This run uses the IHP SG13G2 PDK with a modified .lib file. The gates' delay, capacitance and power values were changed, so the results differ from those of the original IHP SG13G2. The other PDK files (.lef, .gds, wire RC) are unchanged.

--- config.mk ---
export PLATFORM = ihp-sg13g2
export DESIGN_NAME = program_sequencer
export DESIGN_NICKNAME = d
export VERILOG_FILES = /design/src/rtl/program_sequencer.sv
export SDC_FILE = /design/constraint.sdc
export NUM_CORES = 1
export LEC_CHECK = 0
export BUFFER_PORTS_ARGS = -buffer_cell sg13g2_buf_2
export CORE_MARGIN = 20
export CORE_UTILIZATION = 54
export CTS_BUF_LIST = sg13g2_buf_8
export DETAILED_ROUTE_END_ITERATION = 10
export LIB_FILES = /design/modified/sg13g2_stdcell_typ_1p20V_25C.lib
export PLACE_DENSITY_LB_ADDON = 0.15
export RECOVER_POWER = 100
export SYNTH_ARGS = -nofsm -noshare
export SYNTH_HDL_FRONTEND = slang
export SYNTH_SLANG_ARGS = --single-unit
--- constraint.sdc ---
create_clock -name clk -period 4.33 [get_ports clk]
set_clock_uncertainty 0.15 [all_clocks]
set_input_delay 0.433 -clock clk [delete_from_list [all_inputs] [get_ports clk]]
set_output_delay 0.433 -clock clk [all_outputs]
set_load 0.01 [all_outputs]
--- src/rtl/program_sequencer.sv ---
// program_sequencer: fetches instruction words from a synchronous program ROM
// and feeds them to the 9-bit processor (run/din). It handles two-word mvi, the
// HALT opcode, a done watchdog and start/stop requests from the top level.
//
// state     | meaning
// ----------+---------------------------------------------------------------
// IDLE      | parked; start resumes fetching at the current pc
// FETCH     | rom_rd asserted for the instruction word at pc
// WAIT_I    | instruction word returns; decode HALT / mvi / other
// FETCH_IMM | rom_rd asserted for the mvi immediate at pc+1
// WAIT_D    | immediate word returns into imm_q
// ISSUE     | run=1, din=instruction word; done is ignored here
// EXEC      | run=1, din=immediate (mvi) or instruction; wait for done
// HALT      | HALT opcode reached; start restarts from address 0
// ERROR     | done watchdog expired; start restarts from address 0

module program_sequencer #(
  parameter int ADDR_W  = 5,
  parameter int DATA_W  = 9,
  parameter int TIMEOUT = 16,
  parameter int CNT_W   = 16
) (
  input  logic              clk,
  input  logic              resetn,
  input  logic              start,
  input  logic              stop,
  output logic [ADDR_W-1:0] rom_addr,
  output logic              rom_rd,
  input  logic [DATA_W-1:0] rom_data,
  input  logic              done,
  output logic              run,
  output logic [DATA_W-1:0] din,
  output logic              busy,
  output logic              halted,
  output logic              err_timeout,
  output logic [ADDR_W-1:0] pc,
  output logic [CNT_W-1:0]  instr_cnt
);

  // Watchdog is a down-counter loaded at ISSUE; reaching zero in EXEC without
  // done means TIMEOUT EXEC cycles have elapsed.
  localparam int WD_W = $clog2(TIMEOUT);
  localparam logic [WD_W-1:0] WD_LOAD = WD_W'(TIMEOUT - 1);

  localparam logic [2:0] OP_MVI  = 3'b001;
  localparam logic [2:0] OP_HALT = 3'b111;

  typedef enum logic [3:0] {
    S_IDLE      = 4'd0,
    S_FETCH     = 4'd1,
    S_WAIT_I    = 4'd2,
    S_FETCH_IMM = 4'd3,
    S_WAIT_D    = 4'd4,
    S_ISSUE     = 4'd5,
    S_EXEC      = 4'd6,
    S_HALT      = 4'd7,
    S_ERROR     = 4'd8
  } state_t;

  state_t            state;
  logic [DATA_W-1:0] ir_q;
  logic [DATA_W-1:0] imm_q;
  logic [WD_W-1:0]   wdog_q;
  logic              stop_pending;

  logic              ir_mvi;
  logic [ADDR_W-1:0] pc_inc1;
  logic [ADDR_W-1:0] pc_next;
  logic [CNT_W-1:0]  cnt_next;

  // Decode of the held instruction and the retire-time pc/counter updates.
  assign ir_mvi   = (ir_q[8:6] == OP_MVI);
  assign pc_inc1  = pc + ADDR_W'(1);
  assign pc_next  = ir_mvi ? (pc + ADDR_W'(2)) : pc_inc1;
  assign cnt_next = (instr_cnt == {CNT_W{1'b1}}) ? instr_cnt : (instr_cnt + CNT_W'(1));

  // Sequencer FSM with all outputs registered.
  always_ff @(posedge clk) begin
    if (resetn) begin
      state        <= S_IDLE;
      rom_addr     <= '0;
      rom_rd       <= 1'b0;
      run          <= 1'b0;
      din          <= '0;
      busy         <= 1'b0;
      halted       <= 1'b0;
      err_timeout  <= 1'b0;
      pc           <= '0;
      instr_cnt    <= '0;
      ir_q         <= '0;
      imm_q        <= '0;
      wdog_q       <= '0;
      stop_pending <= 1'b0;
    end else begin
      case (state)
        S_IDLE: begin
          if (start) begin
            state    <= S_FETCH;
            rom_rd   <= 1'b1;
            rom_addr <= pc;
            busy     <= 1'b1;
          end
        end

        S_FETCH: begin
          rom_rd <= 1'b0;
          if (stop) begin
            state <= S_IDLE;
            busy  <= 1'b0;
          end else begin
            state <= S_WAIT_I;
          end
        end

        S_WAIT_I: begin
          if (stop) begin
            state <= S_IDLE;
            busy  <= 1'b0;
          end else begin
            ir_q <= rom_data;
            if (rom_data[8:6] == OP_HALT) begin
              state  <= S_HALT;
              halted <= 1'b1;
              busy   <= 1'b0;
            end else if (rom_data[8:6] == OP_MVI) begin
              state    <= S_FETCH_IMM;
              rom_rd   <= 1'b1;
              rom_addr <= pc_inc1;
            end else begin
              state <= S_ISSUE;
              run   <= 1'b1;
              din   <= rom_data;
            end
          end
        end

        S_FETCH_IMM: begin
          rom_rd <= 1'b0;
          if (stop) begin
            state <= S_IDLE;
            busy  <= 1'b0;
          end else begin
            state <= S_WAIT_D;
          end
        end

        S_WAIT_D: begin
          if (stop) begin
            // The instruction word is refetched on resume, so nothing to keep.
            state <= S_IDLE;
            busy  <= 1'b0;
          end else begin
            imm_q <= rom_data;
            state <= S_ISSUE;
            run   <= 1'b1;
            din   <= ir_q;
          end
        end

        S_ISSUE: begin
          state  <= S_EXEC;
          wdog_q <= WD_LOAD;
          din    <= ir_mvi ? imm_q : ir_q;
          if (stop) stop_pending <= 1'b1;
        end

        S_EXEC: begin
          if (done) begin
            // done beats a watchdog expiry in the same cycle.
            pc           <= pc_next;
            instr_cnt    <= cnt_next;
            run          <= 1'b0;
            stop_pending <= 1'b0;
            if (stop_pending || stop) begin
              state <= S_IDLE;
              busy  <= 1'b0;
            end else begin
              state    <= S_FETCH;
              rom_rd   <= 1'b1;
              rom_addr <= pc_next;
            end
          end else if (wdog_q == '0) begin
            state        <= S_ERROR;
            err_timeout  <= 1'b1;
            run          <= 1'b0;
            busy         <= 1'b0;
            stop_pending <= 1'b0;
          end else begin
            wdog_q <= wdog_q - WD_W'(1);
            if (stop) stop_pending <= 1'b1;
          end
        end

        S_HALT, S_ERROR: begin
          if (start) begin
            state       <= S_FETCH;
            halted      <= 1'b0;
            err_timeout <= 1'b0;
            pc          <= '0;
            rom_rd      <= 1'b1;
            rom_addr    <= '0;
            busy        <= 1'b1;
          end
        end

        default: begin
          state  <= S_IDLE;
          run    <= 1'b0;
          rom_rd <= 1'b0;
          busy   <= 1'b0;
        end
      endcase
    end
  end

endmodule

--- ihp-sg13g2_excerpts/config.mk ---
# Some lines of ihp-sg13g2/config.mk
# The design's config.mk overrides what is set with ?=.
export DONT_USE_CELLS += \
sg13g2_lgcp_1 \
sg13g2_sighold \
sg13g2_slgcp_1 \
sg13g2_dfrbp_2
export MIN_ROUTING_LAYER    ?= Metal2
export MAX_ROUTING_LAYER    ?= Metal5
--- ihp-sg13g2_excerpts/tech.lef ---
# Some lines of ihp-sg13g2/lef/sg13g2_tech.lef
LAYER Metal2
  TYPE ROUTING ;
  DIRECTION VERTICAL ;
  PITCH 0.48 ;
  WIDTH 0.20 ;
END Metal2
LAYER Metal3
  TYPE ROUTING ;
  DIRECTION HORIZONTAL ;
  PITCH 0.42 ;
  WIDTH 0.20 ;
END Metal3
LAYER Metal4
  TYPE ROUTING ;
  DIRECTION VERTICAL ;
  PITCH 0.48 ;
  WIDTH 0.20 ;
END Metal4
LAYER Metal5
  TYPE ROUTING ;
  DIRECTION HORIZONTAL ;
  PITCH 0.42 ;
  WIDTH 0.20 ;
END Metal5
# Some lines of ihp-sg13g2/lef/sg13g2_stdcell.lef
SITE CoreSite
  CLASS CORE ;
  SIZE 0.48 BY 3.78 ;
END CoreSite
--- ihp-sg13g2_excerpts/setRC.tcl ---
# Some lines of ihp-sg13g2/setRC.tcl
# kohm/um and pF/um, for estimates until the routed wires are extracted.
set_layer_rc -layer Metal2 -resistance 2.53519E-03 -capacitance 1.69121E-04
set_layer_rc -layer Metal3 -resistance 1.54329E-03 -capacitance 1.82832E-04
set_layer_rc -layer Metal4 -resistance 6.31424E-04 -capacitance 1.66454E-04
set_layer_rc -layer Metal5 -resistance 6.84051E-04 -capacitance 8.57431E-05
set_wire_rc -signal -resistance 2.07259E-03 -capacitance 1.73072E-04
set_wire_rc -clock -resistance 2.48603E-03 -capacitance 1.44812E-04
--- ihp-sg13g2_excerpts/modified/cells.lib ---
/* modified .lib (not the original values) */
/* An excerpt, not the whole library; the values are the modified ones that the flow read. It holds,
   for a selection of cell families, the type with the most instances after synthesis of the first
   run. It also covers part of the worst setup path after layout of the first run. Some of that
   path's arcs have their delay table, with only the index points near the path's slews and loads.
   Of an arc's conditions, only those that set its delay on the path are kept. The other tables are
   samples, cut to their first index points. Everything else is left out. */
/* /design/modified/sg13g2_stdcell_typ_1p20V_25C.lib (modified) */
library (sg13g2_stdcell_typ_1p20V_25C) {
  delay_model : table_lookup;
  capacitive_load_unit (1,pf);
  leakage_power_unit : "1pW";
  time_unit : "1ns";
  voltage_unit : "1V";
  input_threshold_pct_fall : 50;
  input_threshold_pct_rise : 50;
  nom_voltage : 1.2;
  output_threshold_pct_fall : 50;
  output_threshold_pct_rise : 50;
  slew_lower_threshold_pct_fall : 20;
  slew_lower_threshold_pct_rise : 20;
  slew_upper_threshold_pct_fall : 80;
  slew_upper_threshold_pct_rise : 80;
  power_lut_template (POWER_7x7ds1) {
    variable_1 : input_transition_time;
    variable_2 : total_output_net_capacitance;
  }
  lu_table_template (TIMING_DELAY_7x7ds1) {
    variable_1 : input_net_transition;
    variable_2 : total_output_net_capacitance;
  }
  power_lut_template (passive_POWER_7x1ds1) {
    variable_1 : input_transition_time;
  }
  cell (sg13g2_a21oi_1) {
    area : 9.072;
    cell_leakage_power : 217.506;
    pin (Y) {
      direction : "output";
      function : "!((A1*A2)+B1)";
      timing () {
        related_pin : "A1";
        timing_sense : negative_unate;
        timing_type : combinational;
        cell_rise (TIMING_DELAY_7x7ds1) {
          index_1 ("0.0186, 0.0966");
          index_2 ("0.001, 0.0234");
          values ( \
            "0.0628597, 0.239462", \
            "0.0973481, 0.282957" \
          );
        }
      }
      internal_power () {
        related_pin : "B1";
        rise_power (POWER_7x7ds1) {
          index_1 ("0.0186, 0.0966, 0.174");
          index_2 ("0.001, 0.0234");
          values ( \
            "0.00200635, 0.00240666", \
            "0.00195317, 0.00218401", \
            "0.00209094, 0.00211552" \
          );
        }
      }
    }
    pin (A1) {
      direction : "input";
      capacitance : 0.00379754;
    }
    pin (A2) {
      direction : "input";
      capacitance : 0.00384236;
    }
    pin (B1) {
      direction : "input";
      capacitance : 0.00362665;
    }
  }
  cell (sg13g2_and2_1) {
    area : 9.072;
    cell_leakage_power : 183.021;
    pin (X) {
      direction : "output";
      function : "(A*B)";
      timing () {
        related_pin : "A";
        timing_sense : positive_unate;
        timing_type : combinational;
        cell_rise (TIMING_DELAY_7x7ds1) {
          index_1 ("0.174, 0.3294, 0.6408");
          index_2 ("0.001, 0.0234, 0.039");
          values ( \
            "0.116023, 0.184489, 0.227027", \
            "0.144982, 0.216278, 0.258578", \
            "0.183597, 0.261937, 0.304134" \
          );
        }
      }
    }
    pin (A) {
      direction : "input";
      capacitance : 0.00350873;
    }
    pin (B) {
      direction : "input";
      capacitance : 0.00349985;
    }
  }
  cell (sg13g2_buf_1) {
    area : 7.2576;
    cell_leakage_power : 202.983;
    pin (X) {
      direction : "output";
      function : "A";
      timing () {
        related_pin : "A";
        timing_sense : positive_unate;
        timing_type : combinational;
        cell_rise (TIMING_DELAY_7x7ds1) {
          index_1 ("0.0186, 0.0966");
          index_2 ("0.001, 0.0234, 0.039");
          values ( \
            "0.0516889, 0.119928, 0.165247", \
            "0.0862933, 0.155197, 0.20059" \
          );
        }
      }
    }
    pin (A) {
      direction : "input";
      capacitance : 0.0026029;
    }
  }
  cell (sg13g2_dfrbpq_1) {
    area : 48.9888;
    cell_leakage_power : 556.462;
    pin (Q) {
      direction : "output";
      function : "IQ";
      timing () {
        related_pin : "CLK";
        timing_sense : non_unate;
        timing_type : rising_edge;
        cell_rise (TIMING_DELAY_7x7ds1) {
          index_1 ("0.0186, 0.0966");
          index_2 ("0.039, 0.0648, 0.108");
          values ( \
            "0.256926, 0.32664, 0.442595", \
            "0.29404, 0.363407, 0.479439" \
          );
        }
      }
    }
    pin (CLK) {
      direction : "input";
      capacitance : 0.00268659;
      internal_power () {
        rise_power (passive_POWER_7x1ds1) {
          index_1 ("0.0186, 0.0966, 0.174");
          values ( \
            "0.00950025, 0.00916803, 0.00919073" \
          );
        }
      }
    }
    pin (D) {
      direction : "input";
      capacitance : 0.00137703;
    }
    pin (RESET_B) {
      direction : "input";
      capacitance : 0.00493406;
    }
    ff (IQ,IQN) {
      clear : "RESET_B'";
      clocked_on : "CLK";
      next_state : "D";
    }
  }
  cell (sg13g2_inv_1) {
    area : 5.4432;
    cell_leakage_power : 91.3546;
    pin (Y) {
      direction : "output";
      function : "!(A)";
      timing () {
        related_pin : "A";
        timing_sense : negative_unate;
        timing_type : combinational;
        cell_rise (TIMING_DELAY_7x7ds1) {
          index_1 ("0.0186, 0.0966");
          index_2 ("0.001, 0.0234");
          values ( \
            "0.024472, 0.101027", \
            "0.0474017, 0.151581" \
          );
        }
      }
    }
    pin (A) {
      direction : "input";
      capacitance : 0.00352696;
    }
  }
  cell (sg13g2_mux2_1) {
    area : 18.144;
    cell_leakage_power : 406.459;
    pin (X) {
      direction : "output";
      function : "(!S*A0)+(S*A1)";
      timing () {
        related_pin : "A0";
        timing_sense : positive_unate;
        timing_type : combinational;
        cell_rise (TIMING_DELAY_7x7ds1) {
          index_1 ("0.0186, 0.0966");
          index_2 ("0.001, 0.0234, 0.039");
          values ( \
            "0.0824283, 0.156109, 0.202423", \
            "0.119481, 0.193509, 0.239924" \
          );
        }
      }
    }
    pin (A0) {
      direction : "input";
      capacitance : 0.00408741;
    }
    pin (A1) {
      direction : "input";
      capacitance : 0.00424038;
    }
    pin (S) {
      direction : "input";
      capacitance : 0.00742396;
    }
  }
  cell (sg13g2_nand2_1) {
    area : 7.2576;
    cell_leakage_power : 112.931;
    pin (Y) {
      direction : "output";
      function : "!(A*B)";
      internal_power () {
        related_pin : "B";
        rise_power (POWER_7x7ds1) {
          index_1 ("0.0186, 0.0966, 0.174");
          index_2 ("0.001, 0.0234, 0.039");
          values ( \
            "0.00249359, 0.0026822, 0.00265065", \
            "0.00229858, 0.00250818, 0.00251482", \
            "0.0024473, 0.00242935, 0.00247679" \
          );
        }
      }
    }
    pin (A) {
      direction : "input";
      capacitance : 0.00366513;
    }
    pin (B) {
      direction : "input";
      capacitance : 0.00378221;
    }
  }
  cell (sg13g2_nand3_1) {
    area : 9.072;
    pin (Y) {
      direction : "output";
      function : "!(A*B*C)";
      timing () {
        related_pin : "C";
        timing_sense : negative_unate;
        timing_type : combinational;
        cell_fall (TIMING_DELAY_7x7ds1) {
          index_1 ("0.0966, 0.174");
          index_2 ("0.0234, 0.039");
          values ( \
            "0.250615, 0.355254", \
            "0.280205, 0.386223" \
          );
        }
      }
    }
    pin (A) {
      direction : "input";
      capacitance : 0.00365731;
    }
    pin (B) {
      direction : "input";
      capacitance : 0.00382205;
    }
    pin (C) {
      direction : "input";
      capacitance : 0.00378355;
    }
  }
  cell (sg13g2_nor2_1) {
    area : 7.2576;
    cell_leakage_power : 79.6066;
    pin (Y) {
      direction : "output";
      function : "!(A+B)";
      timing () {
        related_pin : "B";
        timing_sense : negative_unate;
        timing_type : combinational;
        cell_fall (TIMING_DELAY_7x7ds1) {
          index_1 ("0.0966, 0.174");
          index_2 ("0.001, 0.0234, 0.039");
          values ( \
            "0.0725701, 0.201232, 0.264081", \
            "0.0916332, 0.258984, 0.332956" \
          );
        }
      }
    }
    pin (A) {
      direction : "input";
      capacitance : 0.00431777;
    }
    pin (B) {
      direction : "input";
      capacitance : 0.00414507;
    }
  }
  cell (sg13g2_o21ai_1) {
    area : 9.072;
    cell_leakage_power : 235.55;
    pin (Y) {
      direction : "output";
      function : "!((A1+A2)*B1)";
      timing () {
        related_pin : "A1";
        timing_sense : negative_unate;
        timing_type : combinational;
        cell_rise (TIMING_DELAY_7x7ds1) {
          index_1 ("0.0186, 0.0966");
          index_2 ("0.001, 0.0234, 0.039");
          values ( \
            "0.070852, 0.237045, 0.350843", \
            "0.101069, 0.271394, 0.385492" \
          );
        }
      }
    }
    pin (A1) {
      direction : "input";
      capacitance : 0.00401214;
    }
    pin (A2) {
      direction : "input";
      capacitance : 0.00397531;
    }
    pin (B1) {
      direction : "input";
      capacitance : 0.00381946;
    }
  }
  cell (sg13g2_or2_1) {
    area : 9.072;
    cell_leakage_power : 221.747;
    pin (X) {
      direction : "output";
      function : "(A+B)";
      timing () {
        related_pin : "A";
        timing_sense : positive_unate;
        timing_type : combinational;
        cell_rise (TIMING_DELAY_7x7ds1) {
          index_1 ("0.0186, 0.0966, 0.174");
          index_2 ("0.001, 0.0234");
          values ( \
            "0.0856774, 0.185958", \
            "0.142166, 0.243243", \
            "0.178595, 0.280993" \
          );
        }
      }
    }
    pin (A) {
      direction : "input";
      capacitance : 0.00254281;
    }
    pin (B) {
      direction : "input";
      capacitance : 0.00236603;
    }
  }
  cell (sg13g2_tiehi) {
    area : 7.2576;
    cell_leakage_power : 95.8091;
    pin (L_HI) {
      direction : "output";
      function : "1";
    }
  }
  cell (sg13g2_xnor2_1) {
    area : 14.5152;
    pin (Y) {
      direction : "output";
      function : "!(A^B)";
      timing () {
        related_pin : "B";
        timing_sense : positive_unate;
        timing_type : combinational;
        when : "A";
        cell_rise (TIMING_DELAY_7x7ds1) {
          index_1 ("0.0966, 0.174");
          index_2 ("0.001, 0.0234, 0.039");
          values ( \
            "0.185612, 0.312025, 0.391956", \
            "0.225106, 0.353172, 0.433486" \
          );
        }
      }
    }
    pin (A) {
      direction : "input";
      capacitance : 0.00652128;
    }
    pin (B) {
      direction : "input";
      capacitance : 0.00590244;
    }
  }
  cell (sg13g2_xor2_1) {
    area : 14.5152;
    cell_leakage_power : 304.948;
    pin (X) {
      direction : "output";
      function : "(A^B)";
    }
    pin (A) {
      direction : "input";
      capacitance : 0.00666451;
    }
    pin (B) {
      direction : "input";
      capacitance : 0.00595731;
    }
  }
}
The following results are with the modified .lib, not the original.
# Use of the excerpt's cells after synthesis of the first run
[synth_cells_by_type]
columns = ["lib_cell", "count", "area_um2"]
rows = [
  ["nand2_1", 70, 508.0],
  ["dfrbpq_1", 67, 3282.2],
  ["a21oi_1", 62, 562.5],
  ["nor2_1", 30, 217.7],
  ["buf_1", 24, 174.2],
  ["o21ai_1", 20, 181.4],
  ["mux2_1", 16, 290.3],
  ["nand3_1", 16, 145.2],
  ["inv_1", 16, 87.1],
  ["and2_1", 10, 90.7],
  ["xor2_1", 8, 116.1],
  ["xnor2_1", 6, 87.1],
  ["or2_1", 5, 45.4],
  ["tiehi", 1, 7.3],
  ["types not in the excerpt (23)", 102, 1188.3],
  ["total", 453, 6983.5],
]

# Worst setup path after layout of the first run, arc by arc
# Extracted parasitics: loads include the wires, and delays are computed at the effective capacitance, not at the whole load.
[layout_launch]
path_kind = "reg-to-reg"
launch_clock_arrival_ns = 0.2444
[layout_arcs]
columns = ["lib_cell", "arc", "edges", "input_wire_delay_ns", "input_transition_ns", "load_cap_pF", "cell_delay_ns", "out_arrival_ns"]
rows = [
  ["dfrbpq_1", "CLK->Q", "rise->rise", 0.0000, 0.0310, 0.0462, 0.2816, 0.5260],
  ["and2_1", "A->X", "rise->rise", 0.0011, 0.1862, 0.0308, 0.2068, 0.7339],
  ["nand3_1", "C->Y", "rise->fall", 0.0004, 0.1294, 0.0283, 0.2959, 1.0302],
  ["nor4_1", "A->Y", "fall->rise", 0.0008, 0.2959, 0.0300, 0.8949, 1.9259],
  ["and3_1", "B->X", "rise->rise", 0.0001, 0.9274, 0.0184, 0.3280, 2.2540],
  ["xnor2_1", "B->Y", "rise->rise", 0.0003, 0.1040, 0.0049, 0.2116, 2.4660],
  ["nor2_1", "B->Y", "rise->fall", 0.0000, 0.1509, 0.0018, 0.0915, 2.5575],
]
[layout_capture]
t_arrival_ns = 2.5575
required_time_ns = 4.3006
path_slack_ns = 1.7431

The following results are with the modified .lib, not the original.
==> results.sh, run 1 <==
export IMPL_dpl_cell_area_sq_um=7835
export IMPL_rows=29
export IMPL_leakage_nw=461.8
export IMPL_final_cell_count_no_fill=598
export IMPL_num_vias=3376
export IMPL_grt_pass1_vias=3412
export IMPL_holdWs_ns=0.1596
export IMPL_syn_area_per_cell_sq_um=15.42
export IMPL_fin_crit_sh=0.5974
export IMPL_holdCritStartpoint="rom_addr[1]"
export IMPL_area_growth_syn_to_layout_pct=16.99
export IMPL_finalSetupTns_ns=0
export IMPL_layout_common_cells="nand2_1 (71), dfrbpq_1 (67), tiehi (67), buf_1 (67), a21oi_1 (63)"
export IMPL_n_fill_cell=696
export IMPL_synth_warnings=1
export IMPL_die_y_microns=153.7
export IMPL_maxSlewViolCount=0
export IMPL_powerDensity_nw_per_um2=216.6
export IMPL_startpoint_type="flip-flop"
export IMPL_cts_max_level=4
export IMPL_antenna_left=0
export IMPL_max_freq_ghz=0.3866
export IMPL_metal3_length_mm=5.476
export IMPL_wl_metal2_mm=6.925
export IMPL_tightestPinTransition_ns=0.9274
export IMPL_finalSetupViolCount=0
export IMPL_path_clk_slew_ns=0.03
export IMPL_grt_overflow_total=0
export IMPL_clkSinkCount=67
export IMPL_cts_tree="built"
export IMPL_drtIter0Drc=255
export IMPL_drt_pass1_iterations=4
export IMPL_start_util=0.5624
export IMPL_synth_seq_cells=67
export IMPL_port_buffers=53
export IMPL_yosysSeqAreaShare=0.4700
export IMPL_final_common_cell="nand2_1"
export IMPL_placed_cells=568
export IMPL_hold_buffers=0
export IMPL_wl_metal4_microns=704
export IMPL_die_w_microns=153.7
export IMPL_grt_max_degree=17
export IMPL_reg2reg_to="instr_cnt[12]"
export IMPL_cts_buffers=17
export IMPL_r2r_slack_ns=1.74
export IMPL_dp_hpwl_mm=10.40
export IMPL_grt_pass1_wl_mm=21.42
export IMPL_viasPerCell=5.645
export IMPL_reg2regPathDepth=6
export IMPL_drive_gt1_frac=0.05853
export IMPL_place_ws_ns=1.841
export IMPL_drv_fanout=1
export IMPL_hold_path_cell_count=2
export IMPL_cts_root_buf="buf_8"
export IMPL_violations="max-fanout violations"
export IMPL_grt_antenna_before_repair=0
export IMPL_setup_slack_ns=1.743
export IMPL_num_tap_cells=0
export IMPL_crit_type="reg2reg"
export IMPL_timing_rr_start="state[1]"
export IMPL_crit_arrival_ns=2.56
export IMPL_startpoint="state[1]"
export IMPL_min_delay_path_class="reg2reg"
export IMPL_core_area_sq_um=12420
export IMPL_antenna_cells=0
export IMPL_io_pins=54
export IMPL_postCtsSetupRepairBufs=0
export IMPL_place_gp_congestion=0.4943
export IMPL_final_min_clock_period_ns=2.587
export IMPL_die_area_sq_um=23630
export IMPL_insertion_delay_ns=0.25
export IMPL_fin_area_sq_um=8170
export IMPL_endpoint_kind="flip-flop"
export IMPL_outcome="complete, but fails checks"
export IMPL_finalWirelength_mm=13.15
export IMPL_synth_cell_types=37
export IMPL_peakVddDrop_v=0.005249
export IMPL_syn_area_sq_um=6984
export IMPL_crit_fanout=8
export IMPL_worst_ep_required_time_ns=4.30
export IMPL_grt_usage=0.07944
export IMPL_drc_errors=0
export IMPL_cts_resized=0
export IMPL_slew_limit_headroom=0.6301
export IMPL_rsz0062_at_grt="no"
export IMPL_wire_per_inst_microns=21.99
export IMPL_maxCapViolations=0
export IMPL_holdPathEnd="rom_addr[1]"
export IMPL_nets=601
export IMPL_synth_cells=453
export IMPL_hold_viol=0
export IMPL_clockBufferDepth=2
[stage by stage]
| stage | util | power [mW] |
|---|---|---|
| detailed placement | 0.6309 | 1.310 |
| floorplan | - | 1.216 |
| global placement | 0.6309 | 1.300 |
| finish | 0.6579 | 1.770 |
| CTS | 0.6689 | 1.791 |
| global route | 0.6579 | 1.857 |
[sequential cells by signal (all words and copies together), names as in the netlist, 4 cells and up]
name,count
instr_cnt,16
state,4
imm_q,9
wdog_q,4
pc,5
ir_q,9
din,9
rom_addr,5
[kinds of logic after synthesis]
family	share of synthesized area
AOI/OAI and AO/OA	0.1343
xor gates and xnor gates	0.02910
buffers and inverters	0.05612
DFF	0.4700
muxes	0.04157
other	0.001039
and+or+nand+nor	0.2679
[power breakdown]
group          switching [mW]  internal [mW]  total (mW)
combinational           0.280          0.172       0.452
clock                   0.189          0.284       0.473
sequential             0.0386          0.806       0.844
total                   0.507           1.26        1.77
[Yosys cell counts]
master	n	share of area
nand2b_1	16	0.021
buf_16	1	0.0065
and4_1	1	0.0021
nor3_2	3	0.0070
xor2_1	8	0.017
buf_4	3	0.0062
nand3b_1	3	0.0055
xnor2_1	6	0.012
nor2b_1	12	0.016
tiehi	1	0.0010
nor2_2	4	0.0062
a21oi_2	1	0.0021
or4_1	1	0.0021
a21o_1	5	0.0091
nor2_1	30	0.031
nor4_2	4	0.012
a221oi_1	5	0.010
nand2b_2	1	0.0021
buf_1	24	0.025
and2_1	10	0.013
nand3_1	16	0.021
buf_8	1	0.0034
buf_2	2	0.0026
dfrbpq_1	67	0.47
nand2_2	1	0.0016
inv_1	16	0.012
nor4_1	2	0.0031
a22oi_1	4	0.0062
nand4_1	2	0.0031
or2_1	5	0.0065
nor3_1	24	0.031
or3_1	2	0.0036
nand2_1	70	0.073
o21ai_1	20	0.026
a21oi_1	62	0.081
and3_1	4	0.0073
mux2_1	16	0.042
[worst max-delay path by stage]
stage               endpoint  depth (start not counted)
2_1_floorplan         din[7]                          9
5_1_grt        instr_cnt[11]                          5
6_report       instr_cnt[12]                          6
3_3_place_gp           pc[4]                          8
3_5_place_dp           pc[4]                          8
4_1_cts                pc[4]                          8
[critical path, cell delays in order (launching register included)]
cell and delay (ns):
dfrbpq_1 0.28, and2_1 0.21, nand3_1 0.30, nor4_1 0.89, and3_1 0.33, xnor2_1 0.21, nor2_1 0.09
[metal layers]
| layer | vias to the layer above | track usage | share of wire |
|---|---|---|---|
| Metal1 | 1802 | - | - |
| Metal2 | 1459 | 0.2118 | 0.53 |
| Metal3 | 110 | 0.1174 | 0.42 |
| Metal4 | 5 | 0 | 0.054 |
| Metal5 | - | 0 | 0.0034 |
[final cells by class]
cell class	instances	area, sq um	area share
Timing Repair Buffer	80	604.2	0.07395
Tie cell	67	486.3	0.05952
Multi-Input combinational cell	338	3239	0.3964
Clock inverter	13	70.76	0.008661
Inverter	16	87.09	0.01066
Sequential cell	67	3282	0.4017
Clock buffer	17	401.0	0.04908
No activity file was read; power rests on OpenSTA's default activity.
==> run 2, diff against run 1 <==
--- a/config.mk
+++ b/config.mk
@@ -5,6 +5,7 @@
 export SDC_FILE = /design/constraint.sdc
 export NUM_CORES = 1
 export LEC_CHECK = 0
+export ABC_AREA = 1
 export BUFFER_PORTS_ARGS = -buffer_cell sg13g2_buf_2
 export CORE_MARGIN = 20
 export CORE_UTILIZATION = 54
==> constraint.sdc (replaced) <==
create_clock -name clk -period 2.62 [get_ports clk]
set_clock_uncertainty 0.15 [all_clocks]
set_input_delay 0.262 -clock clk [delete_from_list [all_inputs] [get_ports clk]]
set_output_delay 0.262 -clock clk [all_outputs]
set_load 0.01 [all_outputs]
The following results are with the modified .lib, not the original.
==> results.sh, run 2 <==
export IMPL_insertion_delay_ns=0.25
export IMPL_antenna_left=0
export IMPL_fin_crit_sh=0.9080
export IMPL_grt_overflow_total=0
export IMPL_holdCritStartpoint="rom_data[1]"
export IMPL_min_delay_path_class="in2reg"
export IMPL_num_tap_cells=0
export IMPL_start_util=0.5564
export IMPL_yosysSeqAreaShare=0.4791
export IMPL_place_gp_congestion=0.4969
export IMPL_tightestPinTransition_ns=0.4713
export IMPL_synth_seq_cells=67
export IMPL_synthTopCellsByArea="dfrbpq_1 (48%), nand2_1 (9.1%), o21ai_1 (7.4%), a21oi_1 (6.5%), inv_1 (5.4%)"
export IMPL_rows=29
export IMPL_die_y_microns=152.6
export IMPL_nets=652
export IMPL_powerDensity_nw_per_um2=324.4
export IMPL_postCtsSetupRepairBufs=0
export IMPL_crit_fanout=8
export IMPL_startpoint_type="flip-flop"
export IMPL_syn_area_sq_um=6851
export IMPL_timing_rr_start="instr_cnt[0]"
export IMPL_synth_warnings=1
export IMPL_synth_cell_types=30
export IMPL_drc_errors=0
export IMPL_yosysMostFrequentCell="nand2_1"
export IMPL_finalWirelength_mm=13.18
export IMPL_synth_cells=486
export IMPL_setup_slack_ns=0.2410
export IMPL_maxCapViolations=0
export IMPL_clkSinkCount=67
export IMPL_slew_limit_headroom=0.8121
export IMPL_grt_antenna_before_repair=0
export IMPL_metal3_length_mm=5.764
export IMPL_hold_buffers=0
export IMPL_leakage_nw=447.4
export IMPL_antenna_cells=0
export IMPL_violations="max-fanout violations"
export IMPL_synth_common_cells="nand2_1 (86), inv_1 (68), dfrbpq_1 (67), o21ai_1 (56), a21oi_1 (49)"
export IMPL_synth_largest_area_cell="dfrbpq_1"
export IMPL_hold_viol=0
export IMPL_drv_fanout=1
export IMPL_cts_root_buf="buf_8"
export IMPL_finalSetupTns_ns=0
export IMPL_num_vias=3640
export IMPL_cts_max_level=4
export IMPL_area_growth_syn_to_layout_pct=20.79
export IMPL_io_pins=54
export IMPL_wl_metal4_microns=506
export IMPL_wl_metal2_mm=6.905
export IMPL_grt_usage=0.08072
export IMPL_rsz0062_at_grt="no"
export IMPL_holdPathEnd="ir_q[1]"
export IMPL_grt_max_degree=17
export IMPL_layout_common_cells="nand2_1 (87), inv_1 (82), buf_1 (69)"
export IMPL_finalSetupViolCount=0
export IMPL_reg2regPathDepth=13
export IMPL_outcome="complete, but fails checks"
export IMPL_die_area_sq_um=23300
export IMPL_cts_tree="built"
export IMPL_peakVddDrop_v=0.003844
export IMPL_holdWs_ns=0.09252
export IMPL_dominantRegCellSynth="dfrbpq_1"
export IMPL_core_area_sq_um=12310
export IMPL_max_freq_ghz=0.4203
export IMPL_maxSlewViolCount=0
export IMPL_endpoint_kind="flip-flop"
export IMPL_cts_resized=0
export IMPL_crit_type="reg2reg"
export IMPL_drive_gt1_frac=0.07704
export IMPL_wire_per_inst_microns=20.30
export IMPL_die_w_microns=152.6
export IMPL_grt_pass1_vias=3715
export IMPL_crit_arrival_ns=2.36
export IMPL_drt_pass1_iterations=4
export IMPL_place_ws_ns=0.3276
export IMPL_largest_reg_flops=16
export IMPL_fin_util=0.6721
export IMPL_grt_pass1_wl_mm=21.98
export IMPL_path_clk_slew_ns=0.03
export IMPL_cts_buffers=17
export IMPL_final_common_cell="nand2_1"
export IMPL_dp_hpwl_mm=10.27
export IMPL_synth_top_area_share=0.4791
export IMPL_final_min_clock_period_ns=2.379
export IMPL_clockBufferDepth=2
export IMPL_viasPerCell=5.609
export IMPL_drtIter0Drc=204
export IMPL_hold_path_cell_count=3
export IMPL_r2r_slack_ns=0.24
export IMPL_top_register="instr_cnt"
export IMPL_reg2reg_to="instr_cnt[3]"
export IMPL_worst_ep_required_time_ns=2.60
export IMPL_syn_area_per_cell_sq_um=14.10
export IMPL_port_buffers=53
[run 2: through the flow]
stage | power, mW | area [sq um] | std cells
after global placement | 1.920 | 7887 | 619
final | 2.684 | 8275 | 649
after detailed placement | 1.930 | 7887 | 619
after CTS | 2.720 | 8359 | 649
after floorplan | 1.779 | 7330 | 552
after global routing | 2.818 | 8275 | 649
[run 2: worst max-delay path by stage]
stage | cells after the start | endpoint | slack [ns] | start
floorplan | 11 | rom_addr[3] | 0.62 | state[0]
global placement | 13 | rom_addr[3] | 0.37 | state[0]
detailed placement | 13 | instr_cnt[3] | 0.33 | instr_cnt[0]
CTS | 13 | instr_cnt[3] | 0.31 | instr_cnt[0]
global route | 13 | instr_cnt[3] | 0.05 | instr_cnt[0]
finish | 13 | instr_cnt[3] | 0.24 | instr_cnt[0]
[run 2: logic make-up (layout without fill, tap and decap cells)]
family / after synthesis / after routing / synth area share
and+or+nand+nor: 196 / 196 / 0.2447
buffers and inverters: 91 / 188 / 0.08501
AOI/OAI and AO/OA: 121 / 121 / 0.1689
other: 1 / 67 / 0.001059
xor gates and xnor gates: 10 / 10 / 0.02119
DFF: 67 / 67 / 0.4791
[run 2: critical path: stages (launching register included)]
cell and delay [ns]:
dfrbpq_1 0.23, and3_1 0.16, nand4_1 0.19, inv_1 0.08
nand4_1 0.19, inv_1 0.08, nand4_1 0.19, inv_1 0.08
nand4_1 0.15, nand2_1 0.23, nand2_2 0.12, buf_1 0.19
nand2_1 0.09, and3_1 0.12
[run 2: final cells by class]
class	count	area [sq um]
sequential	67	3282
multi-input combinational	327	2972
inverter	76	444.5
fill	661	4037
clock inverter	13	70.76
tie	67	486.3
timing repair buffer	82	618.7
clock buffer	17	401.0
[run 2: per-layer routing]
layer,vias up,share of wire,GRT usage
Metal1,1903,-,-
Metal2,1624,0.52,0.2110
Metal3,113,0.44,0.1226
Metal4,0,0.038,0.0001957
Metal5,-,0,0
[run 2: where the power goes]
| group | switching (mW) | internal, mW | total [mW] |
|---|---|---|---|
| Sequential | 0.0576 | 1.34 | 1.40 |
| Clock | 0.314 | 0.470 | 0.784 |
| Combinational | 0.332 | 0.171 | 0.504 |
